===== src/rtl/image_loader.sv =====
`default_nettype none
// ============================================================================
// Module      : image_loader
// Description : Streams a header+pixel image into data memory through a byte
//               write port and holds the processor until the image is complete.
// Revision    : 1.0 - initial release
// ============================================================================
module image_loader #(
    parameter int unsigned           ADDR_W     = 32,
    parameter logic [ADDR_W-1:0]     BASE_ADDR  = 32'h100,
    parameter int unsigned           MAX_PIXELS = 16384
) (
    input  logic              clk,
    input  logic              rst,
    input  logic              start,
    input  logic              s_valid,
    input  logic [7:0]        s_data,
    output logic              s_ready,
    output logic              mem_we,
    output logic [ADDR_W-1:0] mem_addr,
    output logic [7:0]        mem_din,
    output logic              cpu_hold,
    output logic              busy,
    output logic              done,
    output logic              err,
    output logic [31:0]       pix_count
);

    localparam logic [2:0] ST_IDLE   = 3'd0;
    localparam logic [2:0] ST_HEADER = 3'd1;
    localparam logic [2:0] ST_CHECK  = 3'd2;
    localparam logic [2:0] ST_PIXELS = 3'd3;
    localparam logic [2:0] ST_DONE   = 3'd4;
    localparam logic [2:0] ST_ERROR  = 3'd5;

    localparam logic [31:0] C_MAX_PIXELS = 32'(MAX_PIXELS);
    localparam logic [31:0] C_HDR_BYTES  = 32'd4;

    logic [2:0]        state_q, state_d;
    logic [31:0]       idx_q, idx_d;
    logic [15:0]       width_q, width_d;
    logic [15:0]       height_q, height_d;
    logic [31:0]       pix_count_q, pix_count_d;
    logic              done_q, done_d;
    logic              err_q, err_d;
    logic              hold_q, hold_d;
    logic              mem_we_q, mem_we_d;
    logic [ADDR_W-1:0] mem_addr_q, mem_addr_d;
    logic [7:0]        mem_din_q, mem_din_d;

    logic              w_hs;
    logic              w_start_ok;
    logic [31:0]       w_product;
    logic              w_bad_hdr;
    logic [31:0]       w_offset;

    assign w_hs       = s_valid && s_ready;
    assign w_start_ok = start && ((state_q == ST_IDLE) || (state_q == ST_DONE) ||
                                  (state_q == ST_ERROR));
    assign w_product  = {16'd0, width_q} * {16'd0, height_q};
    assign w_bad_hdr  = (width_q == 16'd0) || (height_q == 16'd0) ||
                        (w_product > C_MAX_PIXELS);
    // Pixels sit directly after the 4-byte header in memory.
    assign w_offset   = (state_q == ST_PIXELS) ? (idx_q + C_HDR_BYTES) : idx_q;

    // ------------------------------------------------------------------
    // FSM: state register
    // ------------------------------------------------------------------
    always_ff @(posedge clk) begin
        if (rst) begin
            state_q <= ST_IDLE;
        end else begin
            state_q <= state_d;
        end
    end

    // ------------------------------------------------------------------
    // FSM: next-state logic
    // ------------------------------------------------------------------
    always_comb begin
        state_d = state_q;
        case (state_q)
            ST_IDLE: begin
                if (start) state_d = ST_HEADER;
            end
            ST_HEADER: begin
                if (w_hs && (idx_q == 32'd3)) state_d = ST_CHECK;
            end
            ST_CHECK: begin
                state_d = w_bad_hdr ? ST_ERROR : ST_PIXELS;
            end
            ST_PIXELS: begin
                if (w_hs && (idx_q == (pix_count_q - 32'd1))) state_d = ST_DONE;
            end
            ST_DONE, ST_ERROR: begin
                if (start) state_d = ST_HEADER;
            end
            default: state_d = ST_IDLE;
        endcase
    end

    // ------------------------------------------------------------------
    // FSM: state-decoded outputs
    // ------------------------------------------------------------------
    always_comb begin
        s_ready = 1'b0;
        busy    = 1'b0;
        case (state_q)
            ST_HEADER: begin
                s_ready = 1'b1;
                busy    = 1'b1;
            end
            ST_CHECK: begin
                busy    = 1'b1;
            end
            ST_PIXELS: begin
                s_ready = 1'b1;
                busy    = 1'b1;
            end
            default: begin
                s_ready = 1'b0;
                busy    = 1'b0;
            end
        endcase
    end

    // ------------------------------------------------------------------
    // Datapath next-state: index, header capture, status flags
    // ------------------------------------------------------------------
    always_comb begin
        idx_d       = idx_q;
        width_d     = width_q;
        height_d    = height_q;
        pix_count_d = pix_count_q;
        done_d      = done_q;
        err_d       = err_q;
        hold_d      = hold_q;

        if (w_start_ok) begin
            idx_d  = 32'd0;
            done_d = 1'b0;
            err_d  = 1'b0;
            hold_d = 1'b1;
        end else begin
            case (state_q)
                ST_HEADER: begin
                    if (w_hs) begin
                        idx_d = idx_q + 32'd1;
                        case (idx_q[1:0])
                            2'd0:    width_d[15:8]  = s_data;
                            2'd1:    width_d[7:0]   = s_data;
                            2'd2:    height_d[15:8] = s_data;
                            default: height_d[7:0]  = s_data;
                        endcase
                    end
                end
                ST_CHECK: begin
                    pix_count_d = w_product;
                    idx_d       = 32'd0;
                    if (w_bad_hdr) err_d = 1'b1;
                end
                ST_PIXELS: begin
                    if (w_hs) idx_d = idx_q + 32'd1;
                end
                // Release happens one cycle after entry, so the final pixel
                // write (high during the entry cycle) lands first.
                ST_DONE: begin
                    done_d = 1'b1;
                    hold_d = 1'b0;
                end
                default: begin
                    idx_d = idx_q;
                end
            endcase
        end
    end

    // ------------------------------------------------------------------
    // Memory write port next-state: one registered cycle after handshake
    // ------------------------------------------------------------------
    always_comb begin
        mem_we_d   = w_hs;
        mem_addr_d = mem_addr_q;
        mem_din_d  = mem_din_q;
        if (w_hs) begin
            mem_addr_d = BASE_ADDR + ADDR_W'(w_offset);
            mem_din_d  = s_data;
        end
    end

    always_ff @(posedge clk) begin
        if (rst) begin
            idx_q       <= 32'd0;
            width_q     <= 16'd0;
            height_q    <= 16'd0;
            pix_count_q <= 32'd0;
            done_q      <= 1'b0;
            err_q       <= 1'b0;
            hold_q      <= 1'b1;
            mem_we_q    <= 1'b0;
            mem_addr_q  <= '0;
            mem_din_q   <= 8'd0;
        end else begin
            idx_q       <= idx_d;
            width_q     <= width_d;
            height_q    <= height_d;
            pix_count_q <= pix_count_d;
            done_q      <= done_d;
            err_q       <= err_d;
            hold_q      <= hold_d;
            mem_we_q    <= mem_we_d;
            mem_addr_q  <= mem_addr_d;
            mem_din_q   <= mem_din_d;
        end
    end

    assign mem_we    = mem_we_q;
    assign mem_addr  = mem_addr_q;
    assign mem_din   = mem_din_q;
    assign cpu_hold  = hold_q;
    assign done      = done_q;
    assign err       = err_q;
    assign pix_count = pix_count_q;

endmodule
`default_nettype wire


===== config.mk =====
export PLATFORM = ihp-sg13g2
export DESIGN_NAME = image_loader
export DESIGN_NICKNAME = d
export VERILOG_FILES = /design/src/rtl/image_loader.sv
export SDC_FILE = /design/constraint.sdc
export NUM_CORES = 1
export LEC_CHECK = 0
export ABC_AREA = 1
export BUFFER_PORTS_ARGS = -buffer_cell sg13g2_buf_2
export CAP_MARGIN = 30
export CORE_MARGIN = 30
export CORE_UTILIZATION = 66
export CTS_BUF_LIST = sg13g2_buf_4
export CTS_CLUSTER_DIAMETER = 80
export DETAILED_ROUTE_END_ITERATION = 6
export GPL_TIMING_DRIVEN = 0
export HOLD_SLACK_MARGIN = 0.1
export PLACE_DENSITY = 0.85
export SETUP_SLACK_MARGIN = 0.4
export SLEW_MARGIN = 20
export SYNTH_ARGS = -nofsm -noshare
export SYNTH_HDL_FRONTEND = slang
export SYNTH_SLANG_ARGS = --single-unit

===== constraint.sdc =====
create_clock -name clk -period 4.1 [get_ports clk]
set_clock_uncertainty 0.1 [all_clocks]
set_input_delay 0.82 -clock clk [delete_from_list [all_inputs] [get_ports clk]]
set_output_delay 0.82 -clock clk [all_outputs]
set_load 0.02 [all_outputs]

# After elaboration in Yosys (flattened, before gate mapping)
# Index checks and enable logic that the tools add are counted.
[word_totals]
out_inout_bits = 78
ff_bits = 143
latchBits = 0
in_bits = 12
memories = 0
ramBits = 0
romBits = 0
[classes]
addsub = 4
mul = 1
order_cmp = 1
n_bitwise = 2
n_mux = 10
n_shift = 0
reduce_logical = 26
n_div = 0
eq_ne = 13
[op_table]
columns = ["cell", "n"]
rows = [
  ["$mux 32", 2],
  ["$pmux 32 s2", 1],
  ["$add 32x1->32 const B", 1],
  ["$add 32x3->32 const B", 1],
  ["$add 9x32->32 const A", 1],
  ["$eq 32x2->1 const B", 1],
  ["$eq 32x32->1", 1],
  ["$gt 32x15->1 const B", 1],
  ["$logic_not 16->1", 2],
  ["$mul 16x16->32", 1],
  ["$sub 32x1->32 const B", 1],
  ["$reduce_and 4->1", 4],
  ["$mux 3", 4],
  ["$pmux 3 s4", 1],
  ["$reduce_or 3->1", 3],
  ["$eq 3x2->1 const B", 2],
  ["$eq 3x3->1 const B", 2],
  ["$ne 2x1->1 const B", 3],
  ["$reduce_and 2->1", 3],
  ["$logic_and 1x1->1", 4],
  ["$logic_or 1x1->1", 4],
  ["$reduce_or 2->1", 2],
  ["$eq 3x1->1 const B", 1],
  ["$logic_not 3->1", 1],
  ["other kinds (8)", 10],
]

# Logic depth before layout (Yosys ltp)
# Gate-level depths: netlist of the first run.
[logic_depth]
ltp_word = 7
ltp_mapped = 60

# Worst setup path after synthesis of the first run
# OpenSTA, ideal clock, no wires.
[synth_path]
kind = "reg2reg"
start = "reg pix_count_q[0] (netlist: pix_count[0])"
end = "reg state_q[2]"
arrival_time_ns = 3.683
t_required_ns = 3.879
stages_incl_launch_ff = 61
setup_time_ns = 0.121
slack_ns = 0.196
path_cell_list = "dfrbpq_1 -> buf_8 -> nor3_2 -> inv_2 -> nor2_2 -> inv_2 -> nor2_2 -> inv_2 -> nor2_2 -> inv_2 -> nor2_2 -> inv_2 -> nor2_2 -> inv_2 -> nor2_2 -> inv_2 -> nor2_2 -> inv_2 -> (+25 left out) -> inv_2 -> nor2_2 -> inv_2 -> nor2_2 -> inv_2 -> nor2_2 -> inv_2 -> nor2_2 -> inv_2 -> nor3_2 -> nand2b_2 -> xor2_1 -> nand2b_1 -> nand3_1 -> o21ai_1 -> nand2_2 -> a21o_1 -> a21oi_2"
[synth_via]
elab_chain_cells = 5
[synth_lines]
columns = ["item", "line", "text"]
rows = [
  ["from (decl)", "43", "logic [31:0] pix_count_q, pix_count_d;"],
  ["from (signal assigned)", "207", "pix_count_q <= pix_count_d;"],
  ["$sub 32x1->32", "93", "if (w_hs && (idx_q == (pix_count_q - 32'd1))) state_d = ST_DONE;"],
  ["$eq 32x32->1", "93", ""],
  ["$logic_and 1x1->1", "93", ""],
  ["$ne 2x1->1 (no line)", "--", ""],
  ["$reduce_and 3->1 (no line)", "--", ""],
  ["to (signal assigned)", "73", "state_q <= state_d;"],
  ["to (decl)", "39", "logic [2:0] state_q, state_d;"],
]
# No other way between the ends.
# A chain may end at the register's enable or synchronous reset.

# Final worst setup path of the first run
[layout_path]
start = "reg height_q[2]"
end = "reg pix_count_q[18] (netlist: pix_count[18])"
[layout_via]
elab_chain_cells = 1
[layout_lines]
columns = ["item", "line", "text"]
rows = [
  ["from (decl)", "42", "logic [15:0] height_q, height_d;"],
  ["from (signal assigned)", "206", "height_q <= height_d;"],
  ["$mul 16x16->32", "60", "assign w_product = {16'd0, width_q} * {16'd0, height_q};"],
]
# No other way between the ends.

==> impl_metrics.json, run 1 <==
{
  "grt_usage": 0.1439,
  "use_metal3": 0.2042,
  "final.setup.worst_slack_ps": -1067,
  "core_sq_um": 48830,
  "finalHoldViolations": 0,
  "critPathCaptureType": "flop",
  "max-cap-violations": 0,
  "synthFlopType": "dfrbpq_1",
  "netlist_instances": 2910,
  "hpwl_mm": 65.47,
  "fin_nets": 3668,
  "clk_latency_ps": 420,
  "worstHoldPathType": "flop to flop",
  "io_pins": 90,
  "vdd_drop_max_v": 0.005663,
  "dpl-instance-area_sq_um": 35300,
  "ys_types": 36,
  "via_per_inst": 6.499,
  "final_cells": 3669,
  "period_needed_ps": 5167,
  "synth.cell_area_sq_um": 32870,
  "post_synth.cell_area_avg_sq_um": 11.29,
  "numCtsBuffers": 49,
  "maxSlewViolCount": 0,
  "cts_tree": "built",
  "slew_headroom": 0.8507,
  "tightest_slew_ps": 374.3,
  "r2r_slack_ps": -1070,
  "cpMostUsedCell": "buf_1",
  "grt-busiest-layer": "Metal2",
  "worstSetupPathType": "flop to flop",
  "setup-tns-final_ps": -11550,
  "drive_above_1_share": 0.1616,
  "synthToLayoutAreaGrowth_pct": 23.38,
  "wl_per_cell_um": 28.23,
  "yosys.cell_count.top_type": "nand2_1",
  "clk_path_buf_depth": 3,
  "die-height_um": 283.2,
  "rsz0062_at_grt": "yes",
  "power_density_nw_per_um2": 137.0,
  "rows": 58,
  "fin_area_sq_um": 40550,
  "first_iter_violations": 2330,
  "dp_slack_ps": -718.4,
  "placed_cells": 3225,
  "synth_warnings": 1,
  "p_leak_nw": 840.3,
  "antenna_found_initial": 0,
  "period_share": 1.260,
  "antenna_left": 0,
  "seq_area_frac_synth": 0.2132,
  "drc": 0,
  "tap-cell-count": 0,
  "dr_total_vias": 23844,
  "totalWireLength_mm": 103.6,
  "fmax_ghz": 0.1935,
  "htree_levels": 5,
  "critPathRequiredTime_ps": 4270,
  "grt_max_degree": 17,
  "first_global_vias": 20041,
  "die_w_um": 283.2,
  "setup_viol": 19,
  "antennaDiodeCount": 0,
  "fillers": 1789,
  "start_util": 0.6731,
  "place_congestion": 0.5155,
  "ys_seq_elements": 143,
  "yosysTopAreaCell": "dfrbpq_1",
  "dieArea_sq_um": 80170,
  "synthTopCellsByCount": "508 x nand2_1, 351 x inv_1, 295 x xnor2_1",
  "grt_first_pass_wirelength_mm": 137.2,
  "port-buffer-count": 80,
  "hold_buffers": 0,
  "use_metal2": 0.3584,
  "grt.metal4_usage": 0.03249,
  "cpPeakStageDelay_ps": 230,
  "cp_slowest_cell": "dfrbpq_2",
  "violations": "fanout limit, setup timing",
  "status": "finished, violations left",
  "clkSinkCount": 143,
  "dr.pass1.iters": 7,
  "drv_fanout": 1,
  "synth_top_area_frac": 0.2132,
  "cts-root-buf": "buf_4",
  "grt-ovfl-total": 0,
  "cp_data_arrival_time_ps": 5340,
  "start_kind": "flop",
  "clkTransAtPathRegs_ps": 60,
  "synth_area_leaders": "dfrbpq_1 21%, xnor2_1 13%, nand2_1 11%, xor2_1 8.9%, a21oi_1 7.0%",
  "cp_max_fo": 8
}
-- worst paths after layout --
| path | cells past startpoint | endpoint | startpoint |
|---|---|---|---|
| setup / recovery | 43 | pix_count[18] | height_q[2] |
| hold / removal | 2 | mem_din[6] | mem_din[6] |
| setup reg to reg | 43 | pix_count[18] | height_q[2] |
| hold reg to reg | 2 | mem_din[6] | mem_din[6] |
-- routing by layer --
metal	routed length, um	vias to the layer above
Metal4	20800	193
Metal1	-	10524
Metal5	1096	-
Metal3	37950	2566
Metal2	43730	10561
-- power by group --
part | total (W) | switching, W | internal (W)
Combinational | 0.00235 | 0.00143 | 0.000917
Sequential | 0.00231 | 0.000128 | 0.00218
Clock | 0.000895 | 0.000446 | 0.000449
-- cell type report --
type	count	area [sq um]	area share
multi-input cells	2215	22520	0.5554
repair buffers	553	4939	0.1218
flip-flops and latches	143	7024	0.1732
plain buffers	160	2009	0.04953
tie cells	143	1038	0.02559
inverters	391	2228	0.05495
clock buffers	49	711.2	0.01754
clock inverters	15	81.65	0.002014
-- repair_timing --
| item | in CTS | in global routing |
|---|---|---|
| setup buffers | 266 | 114 |
| pin swaps | 140 | 145 |
| resized for setup | 223 | 121 |
| endpoints found under the setup margin | 26 | 24 |
-- layout by cell type, fill, tap and decap left out, drive strengths merged, types with 16 or more instances in the layout --
cell	n
nor4	16
nand4	19
nand2	551
o21ai	160
nand2b	59
xor2	201
nand3	147
nor2	275
dfrbpq	143
tiehi	143
a21oi	254
inv	406
nor2b	77
and2	48
a21o	31
xnor2	295
buf	762
nor3	57
-- state kept, by name, indices dropped and copies added, names as in the netlist --
name       count
state_q        3
done           1
width_q       16
cpu_hold       1
mem_din        8
height_q      16
err            1
pix_count     32
mem_we         1
mem_addr      32
idx_q         32
-- cells by family (layout without fill, tap and decap cells) --
| kind of cell | after synthesis | after routing | synth area share |
|---|---|---|---|
| DFF | 143 | 143 | 0.2132 |
| buffers and inverters | 551 | 1168 | 0.1212 |
| and+or+nand+nor | 1258 | 1258 | 0.3142 |
| other | 1 | 143 | 0.0002208 |
| xor gates and xnor gates | 496 | 496 | 0.2191 |
| AOI/OAI and AO/OA | 461 | 461 | 0.1321 |
-- worst max-delay path: cells and delay by family, from the launching register on --
kind / cells / cell delay [ps]
buf+inv: 19 / 1630
compound gates: 3 / 350
xor+xnor: 6 / 1070
simple gates: 15 / 1660
flops: 1 / 230
-- through the flow --
step                hold WS (ps)  total power [W]    util
global route               210.1         0.005772  0.8304
floorplan                  174.9         0.003562       -
detailed placement         182.3         0.004135  0.7229
CTS                        195.1         0.005233  0.8016
finish                     200.3         0.005554  0.8304
global placement           176.5         0.004007  0.7091
Note: power is estimated with default switching activity, not from simulation.
==> run 2: changes to the inputs <==
--- a/config.mk
+++ b/config.mk
@@ -16,6 +16,7 @@
 export GPL_TIMING_DRIVEN = 0
 export HOLD_SLACK_MARGIN = 0.1
 export PLACE_DENSITY = 0.85
+export REMOVE_ABC_BUFFERS = 1
 export SETUP_SLACK_MARGIN = 0.4
 export SLEW_MARGIN = 20
 export SYNTH_ARGS = -nofsm -noshare
==> run 2 against run 1 <==
Against the previous run:
- clock-buffer cell count unchanged
- routed wire length is 1.3% lower
- critical path depth grew 6
- final area down 2.0%
- the flow still finishes with violations (fanout limit, setup timing)
- largest cell class unchanged
- combinational power is 13% higher
==> impl_metrics.json, run 2 (synthesis gave the netlist of run 1 again) <==
{
  "status": "finished, violations left",
  "violations": "fanout limit, setup timing",
  "use_metal2": 0.3569,
  "htree_levels": 5,
  "numCtsBuffers": 49,
  "dp_slack_ps": -537.3,
  "fmax_ghz": 0.2077,
  "hpwl_mm": 61.98,
  "place_congestion": 0.5121,
  "cts_tree": "built",
  "critPathRequiredTime_ps": 4280,
  "r2r_slack_ps": -720,
  "synthToLayoutAreaGrowth_pct": 20.89,
  "cp_slowest_cell": "dfrbpq_2",
  "fin_area_sq_um": 39730,
  "slew_headroom": 0.8250,
  "start_util": 0.6731,
  "antenna_found_initial": 0,
  "grt-busiest-layer": "Metal2",
  "tap-cell-count": 0,
  "most-common-layout-cells": "485 x buf_1, 430 x nand2_1, 355 x inv_1",
  "dr.pass1.iters": 7,
  "first_global_vias": 20001,
  "die-height_um": 283.2,
  "drive_above_1_share": 0.1537,
  "clk_latency_ps": 410,
  "fillers": 1816,
  "cts-root-buf": "buf_4",
  "worstSetupPathType": "flop to flop",
  "worstHoldPathType": "flop to flop",
  "final_cells": 3637,
  "fin_nets": 3636,
  "finalHoldViolations": 0,
  "setup_viol": 12,
  "layout_commonest_cell": "buf_1",
  "maxSlewViolCount": 0,
  "tightest_slew_ps": 438.8,
  "cp_max_fo": 8,
  "clk_path_buf_depth": 3,
  "period_share": 1.174,
  "rows": 58,
  "max-cap-violations": 0,
  "cpPeakStageDelay_ps": 220,
  "totalWireLength_mm": 102.2,
  "dr_total_vias": 23753,
  "use_metal3": 0.1914,
  "rsz0062_at_grt": "yes",
  "core_sq_um": 48830,
  "io_pins": 90,
  "drc": 0,
  "p_total_w": 0.005887,
  "grt_usage": 0.1422,
  "cpMostUsedCell": "buf_1",
  "p_leak_nw": 871.9,
  "antennaDiodeCount": 0,
  "dpl-instance-area_sq_um": 33920,
  "grt_first_pass_wirelength_mm": 136.6,
  "antenna_left": 0,
  "port-buffer-count": 89,
  "via_per_inst": 6.531,
  "grt.metal4_usage": 0.04088,
  "clkSinkCount": 143,
  "power_density_nw_per_um2": 148.2,
  "period_needed_ps": 4815,
  "grt_max_degree": 17,
  "final.setup.worst_slack_ps": -715.3,
  "die_w_um": 283.2,
  "critPathCaptureType": "flop",
  "grt-ovfl-total": 0,
  "start_kind": "flop",
  "cp_data_arrival_time_ps": 4990,
  "clkTransAtPathRegs_ps": 60,
  "vdd_drop_max_v": 0.004934,
  "first_iter_violations": 2834,
  "wl_per_cell_um": 28.09,
  "dieArea_sq_um": 80170,
  "drv_fanout": 1,
  "placed_cells": 3117,
  "post-route-util": 0.8137
}
-- run 2: changes by cell type in the layout (fill, tap and decap cells not counted), sizes merged --
| cell | before | now |
|---|---|---|
| buf | 762 | 730 |
-- run 2: where the power goes --
group	switching, W	total (W)	internal [W]
clock network	0.000450	0.000899	0.000449
logic	0.00154	0.00266	0.00112
registers	0.000146	0.00233	0.00218
total	0.00214	0.00589	0.00375
-- run 2: timing repair --
action,4_1_cts,5_1_grt
setup buffers,337,119
pin swaps,125,135
hold buffers,0,0
gates cloned,0,0
setup endpoints to repair,25,28
gates resized for setup,225,157
hold endpoints to repair,0,0
-- run 2: layer usage --
layer	wire length, um	share of wire	vias up
Metal3	35800	0.35	2751
Metal5	1167	0.011	-
Metal2	43070	0.42	10348
Metal4	22140	0.22	194
Metal1	-	-	10460
-- run 2: area by class of cell --
type	instances	area (sq um)	area share
multi-input cells	2215	22470	0.5656
repair buffers	681	6136	0.1544
inverters	391	2239	0.05635
clock inverters	15	81.65	0.002055
clock buffers	49	711.2	0.01790
tie cells	143	1038	0.02612
flip-flops and latches	143	7054	0.1776
-- run 2: metrics by stage --
| step | hold WS [ps] | TNS [ps] |
|---|---|---|
| after floorplan | 174.9 | 0 |
| after global placement | 175.8 | -43910 |
| after detailed placement | 180.2 | -3198 |
| after CTS | 191.5 | 0 |
| after global routing | 215.0 | -7429 |
| final | 188.8 | -4675 |
-- run 2: worst paths after layout --
kind	depth (start not counted)	from	to
worst max-delay path	49	height_q[8]	pix_count[11]
worst min-delay path	2	mem_din[7]	mem_din[7]
worst max register to register	49	height_q[8]	pix_count[11]
worst min register to register	2	mem_din[7]	mem_din[7]
-- run 2: critical path, delay by kind of cell, from the launching register on --
family	cells	cell delay, ps
AO/OA/AOI/OAI	2	120
XOR/XNOR	5	880
buffers and inverters	29	2290
flip-flops	1	220
AND/OR/NAND/NOR	13	1070
==> run 3: changes to the inputs <==
--- a/config.mk
+++ b/config.mk
@@ -5,7 +5,6 @@
 export SDC_FILE = /design/constraint.sdc
 export NUM_CORES = 1
 export LEC_CHECK = 0
-export ABC_AREA = 1
 export BUFFER_PORTS_ARGS = -buffer_cell sg13g2_buf_2
 export CAP_MARGIN = 30
 export CORE_MARGIN = 30
@@ -15,7 +14,7 @@
 export DETAILED_ROUTE_END_ITERATION = 6
 export GPL_TIMING_DRIVEN = 0
 export HOLD_SLACK_MARGIN = 0.1
-export PLACE_DENSITY = 0.85
+export PLACE_DENSITY = 0.84
 export REMOVE_ABC_BUFFERS = 1
 export SETUP_SLACK_MARGIN = 0.4
 export SLEW_MARGIN = 20
==> run 3 against run 2 <==
Against the previous run:
- the flow still finishes with violations (fanout limit, setup timing)
- total power shrank 45%
- sequential share of layout area shrank 1.1 points
- area after synthesis grew 17%
- critical path depth shrank 15
- non-clock buffer count shrank 134
- cell count is essentially flat
- largest power group is now registers
- final area grew 5.9%
- highest routed layer unchanged
- critical path type unchanged
==> impl_metrics.json, run 3 <==
{
  "place_congestion": 0.5222,
  "port-buffer-count": 89,
  "synthTopCellsByCount": "524 x nand2_1, 381 x xnor2_1, 273 x nor2_1",
  "fin_nets": 3639,
  "min_from": "mem_addr[27]",
  "netlist_instances": 3263,
  "vdd_drop_max_v": 0.002873,
  "yosys.cell_count.top_type": "nand2_1",
  "period_share": 1.157,
  "first_global_vias": 22176,
  "synthFlopType": "dfrbpq_1",
  "start_util": 0.6713,
  "power_density_nw_per_um2": 76.31,
  "cpPeakStageDelay_ps": 210,
  "io_pins": 90,
  "finalHoldViolations": 0,
  "clkTransAtPathRegs_ps": 60,
  "synthToLayoutAreaGrowth_pct": 8.983,
  "p_leak_nw": 1215,
  "ys_types": 38,
  "rows": 63,
  "rsz0062_at_grt": "yes",
  "max-cap-violations": 0,
  "reg2reg_from": "width_q[0]",
  "post_synth.cell_area_avg_sq_um": 11.83,
  "first_iter_violations": 2443,
  "ys_seq_elements": 143,
  "setup_viol": 13,
  "violations": "fanout limit, setup timing",
  "setup-tns-final_ps": -4183,
  "whs_endpoint": "mem_addr[27]",
  "grt_usage": 0.1332,
  "tightest_slew_ps": 415.3,
  "multi_input_area_sq_um": 27710,
  "dr_total_vias": 24783,
  "status": "finished, violations left",
  "synth_area_leaders": "dfrbpq_1 18%, xnor2_1 14%, nand2_1 9.9%, a21oi_1 5.5%, nor2_1 5.1%",
  "clk_latency_ps": 400,
  "fmax_ghz": 0.2109,
  "cts-root-buf": "buf_4",
  "holdPathStages": 2,
  "die-height_um": 301.8,
  "r2r_slack_ps": -640,
  "start_kind": "flop",
  "hpwl_mm": 73.32,
  "hold_buffers": 0,
  "antenna_left": 0,
  "drc": 0,
  "slew_headroom": 0.8344,
  "dieArea_sq_um": 91100,
  "die_w_um": 301.8,
  "cp_slowest_cell": "nor4_1",
  "synth_top_area_frac": 0.1815,
  "drv_fanout": 1,
  "synth.cell_area_sq_um": 38600,
  "grt_max_degree": 17,
  "cts_tree": "built",
  "cpMostUsedCell": "buf_2",
  "layout_commonest_cell": "nand2_1",
  "wl_per_cell_um": 27.28,
  "maxSlewViolCount": 0,
  "clkSinkCount": 143,
  "most-common-layout-cells": "513 x nand2_1, 381 x xnor2_1, 291 x buf_1",
  "cp_max_fo": 7,
  "antennaDiodeCount": 0,
  "core_sq_um": 57500,
  "via_per_inst": 6.809,
  "worstHoldPathType": "flop to flop",
  "r2r_end": "state_q[1]",
  "drive_above_1_share": 0.1129,
  "final.setup.worst_slack_ps": -642.5,
  "antenna_found_initial": 0,
  "startpoint": "width_q[0]",
  "critPathCaptureType": "flop",
  "grt-ovfl-total": 0,
  "cp_data_arrival_time_ps": 4900,
  "seq_area_frac_synth": 0.1815,
  "seqCellArea_sq_um": 7024,
  "worstSetupPathType": "flop to flop",
  "htree_levels": 5,
  "dr.pass1.iters": 5,
  "totalWireLength_mm": 99.28,
  "yosysTopAreaCell": "dfrbpq_1",
  "critPathRequiredTime_ps": 4260,
  "fillers": 2689,
  "tap-cell-count": 0,
  "synth_warnings": 1,
  "numCtsBuffers": 49,
  "grt_first_pass_wirelength_mm": 146.7,
  "placed_cells": 3360,
  "r2r_cells": 34,
  "final_cells": 3640,
  "clk_path_buf_depth": 3,
  "period_needed_ps": 4742
}
run 3: changes by cell type after synthesis, moves of 54 or more:
cell,delta
inv_1,-282
buf_1,+159
xnor2_1,+86
xor2_1,-70
nand3_1,-63
nand4_1,+63
a22oi_1,+58
o21ai_1,+56
or2_1,+54
run 3: cell families (layout without fill, tap and decap cells):
family	count (synthesis)	in the layout	share of synthesized area
compound gates	646	646	0.1690
xor+xnor	512	512	0.1926
buf+inv	445	680	0.1101
flops	143	143	0.1815
mux	31	31	0.01457
other cells	1	143	0.0001880
simple gates	1485	1485	0.3320
run 3: worst max-delay path by stage:
stage                       endpoint  slack, ps  depth (start not counted)
final                     state_q[1]       -640                         34
after global routing      state_q[1]       -980                         32
after CTS                 state_q[1]       -280                         34
after detailed placement  state_q[1]      -1580                         26
after global placement    state_q[1]      -1570                         22
after floorplan           state_q[1]       -280                         23
run 3: layout make-up:
type	instances	area share
inverters	69	0.008929
multi-input cells	2674	0.6587
clock buffers	49	0.01691
flip-flops and latches	143	0.1670
repair buffers	547	0.1219
tie cells	143	0.02467
clock inverters	15	0.001941
run 3: power breakdown:
| part | internal [W] | switching [W] |
|---|---|---|
| logic | 0.000136 | 0.000266 |
| registers | 0.00193 | 0.0000201 |
| clock network | 0.000448 | 0.000405 |
| total | 0.00252 | 0.000691 |
run 3: through the flow:
step | power, W | utilization | hold slack [ps] | setup slack [ps] | instance area [sq um]
global route | 0.003299 | 0.7316 | 210.4 | -976.4 | 42070
global placement | 0.002277 | 0.6359 | 173.8 | -1572 | 36560
detailed placement | 0.002319 | 0.6664 | 189.3 | -1583 | 38320
CTS | 0.003147 | 0.7233 | 190.6 | -282.5 | 41590
finish | 0.003210 | 0.7316 | 205.1 | -642.5 | 42070
floorplan | 0.002171 | - | 222.2 | -284.4 | 35750
run 3: layer usage:
metal,GRT usage,part of all wire,vias up,wire length [um]
Metal1,-,-,11585,-
Metal2,0.3407,0.46,11177,45620
Metal3,0.1874,0.39,1936,38370
Metal4,0.02325,0.15,85,14790
Metal5,0,0.0050,-,498
run 3: worst max-delay path, delay by kind of cell, from the launching register on:
family | cells | cell delay, ps
AOI/OAI and AO/OA | 9 | 1140
buffers and inverters | 11 | 1150
and+or+nand+nor | 13 | 1840
DFF | 1 | 200
muxes | 1 | 140
run 3: repair_timing:
action,in CTS,in global routing
setup buffers,177,39
resized for setup,248,52
pin swaps,136,49
endpoints found under the setup margin,26,24
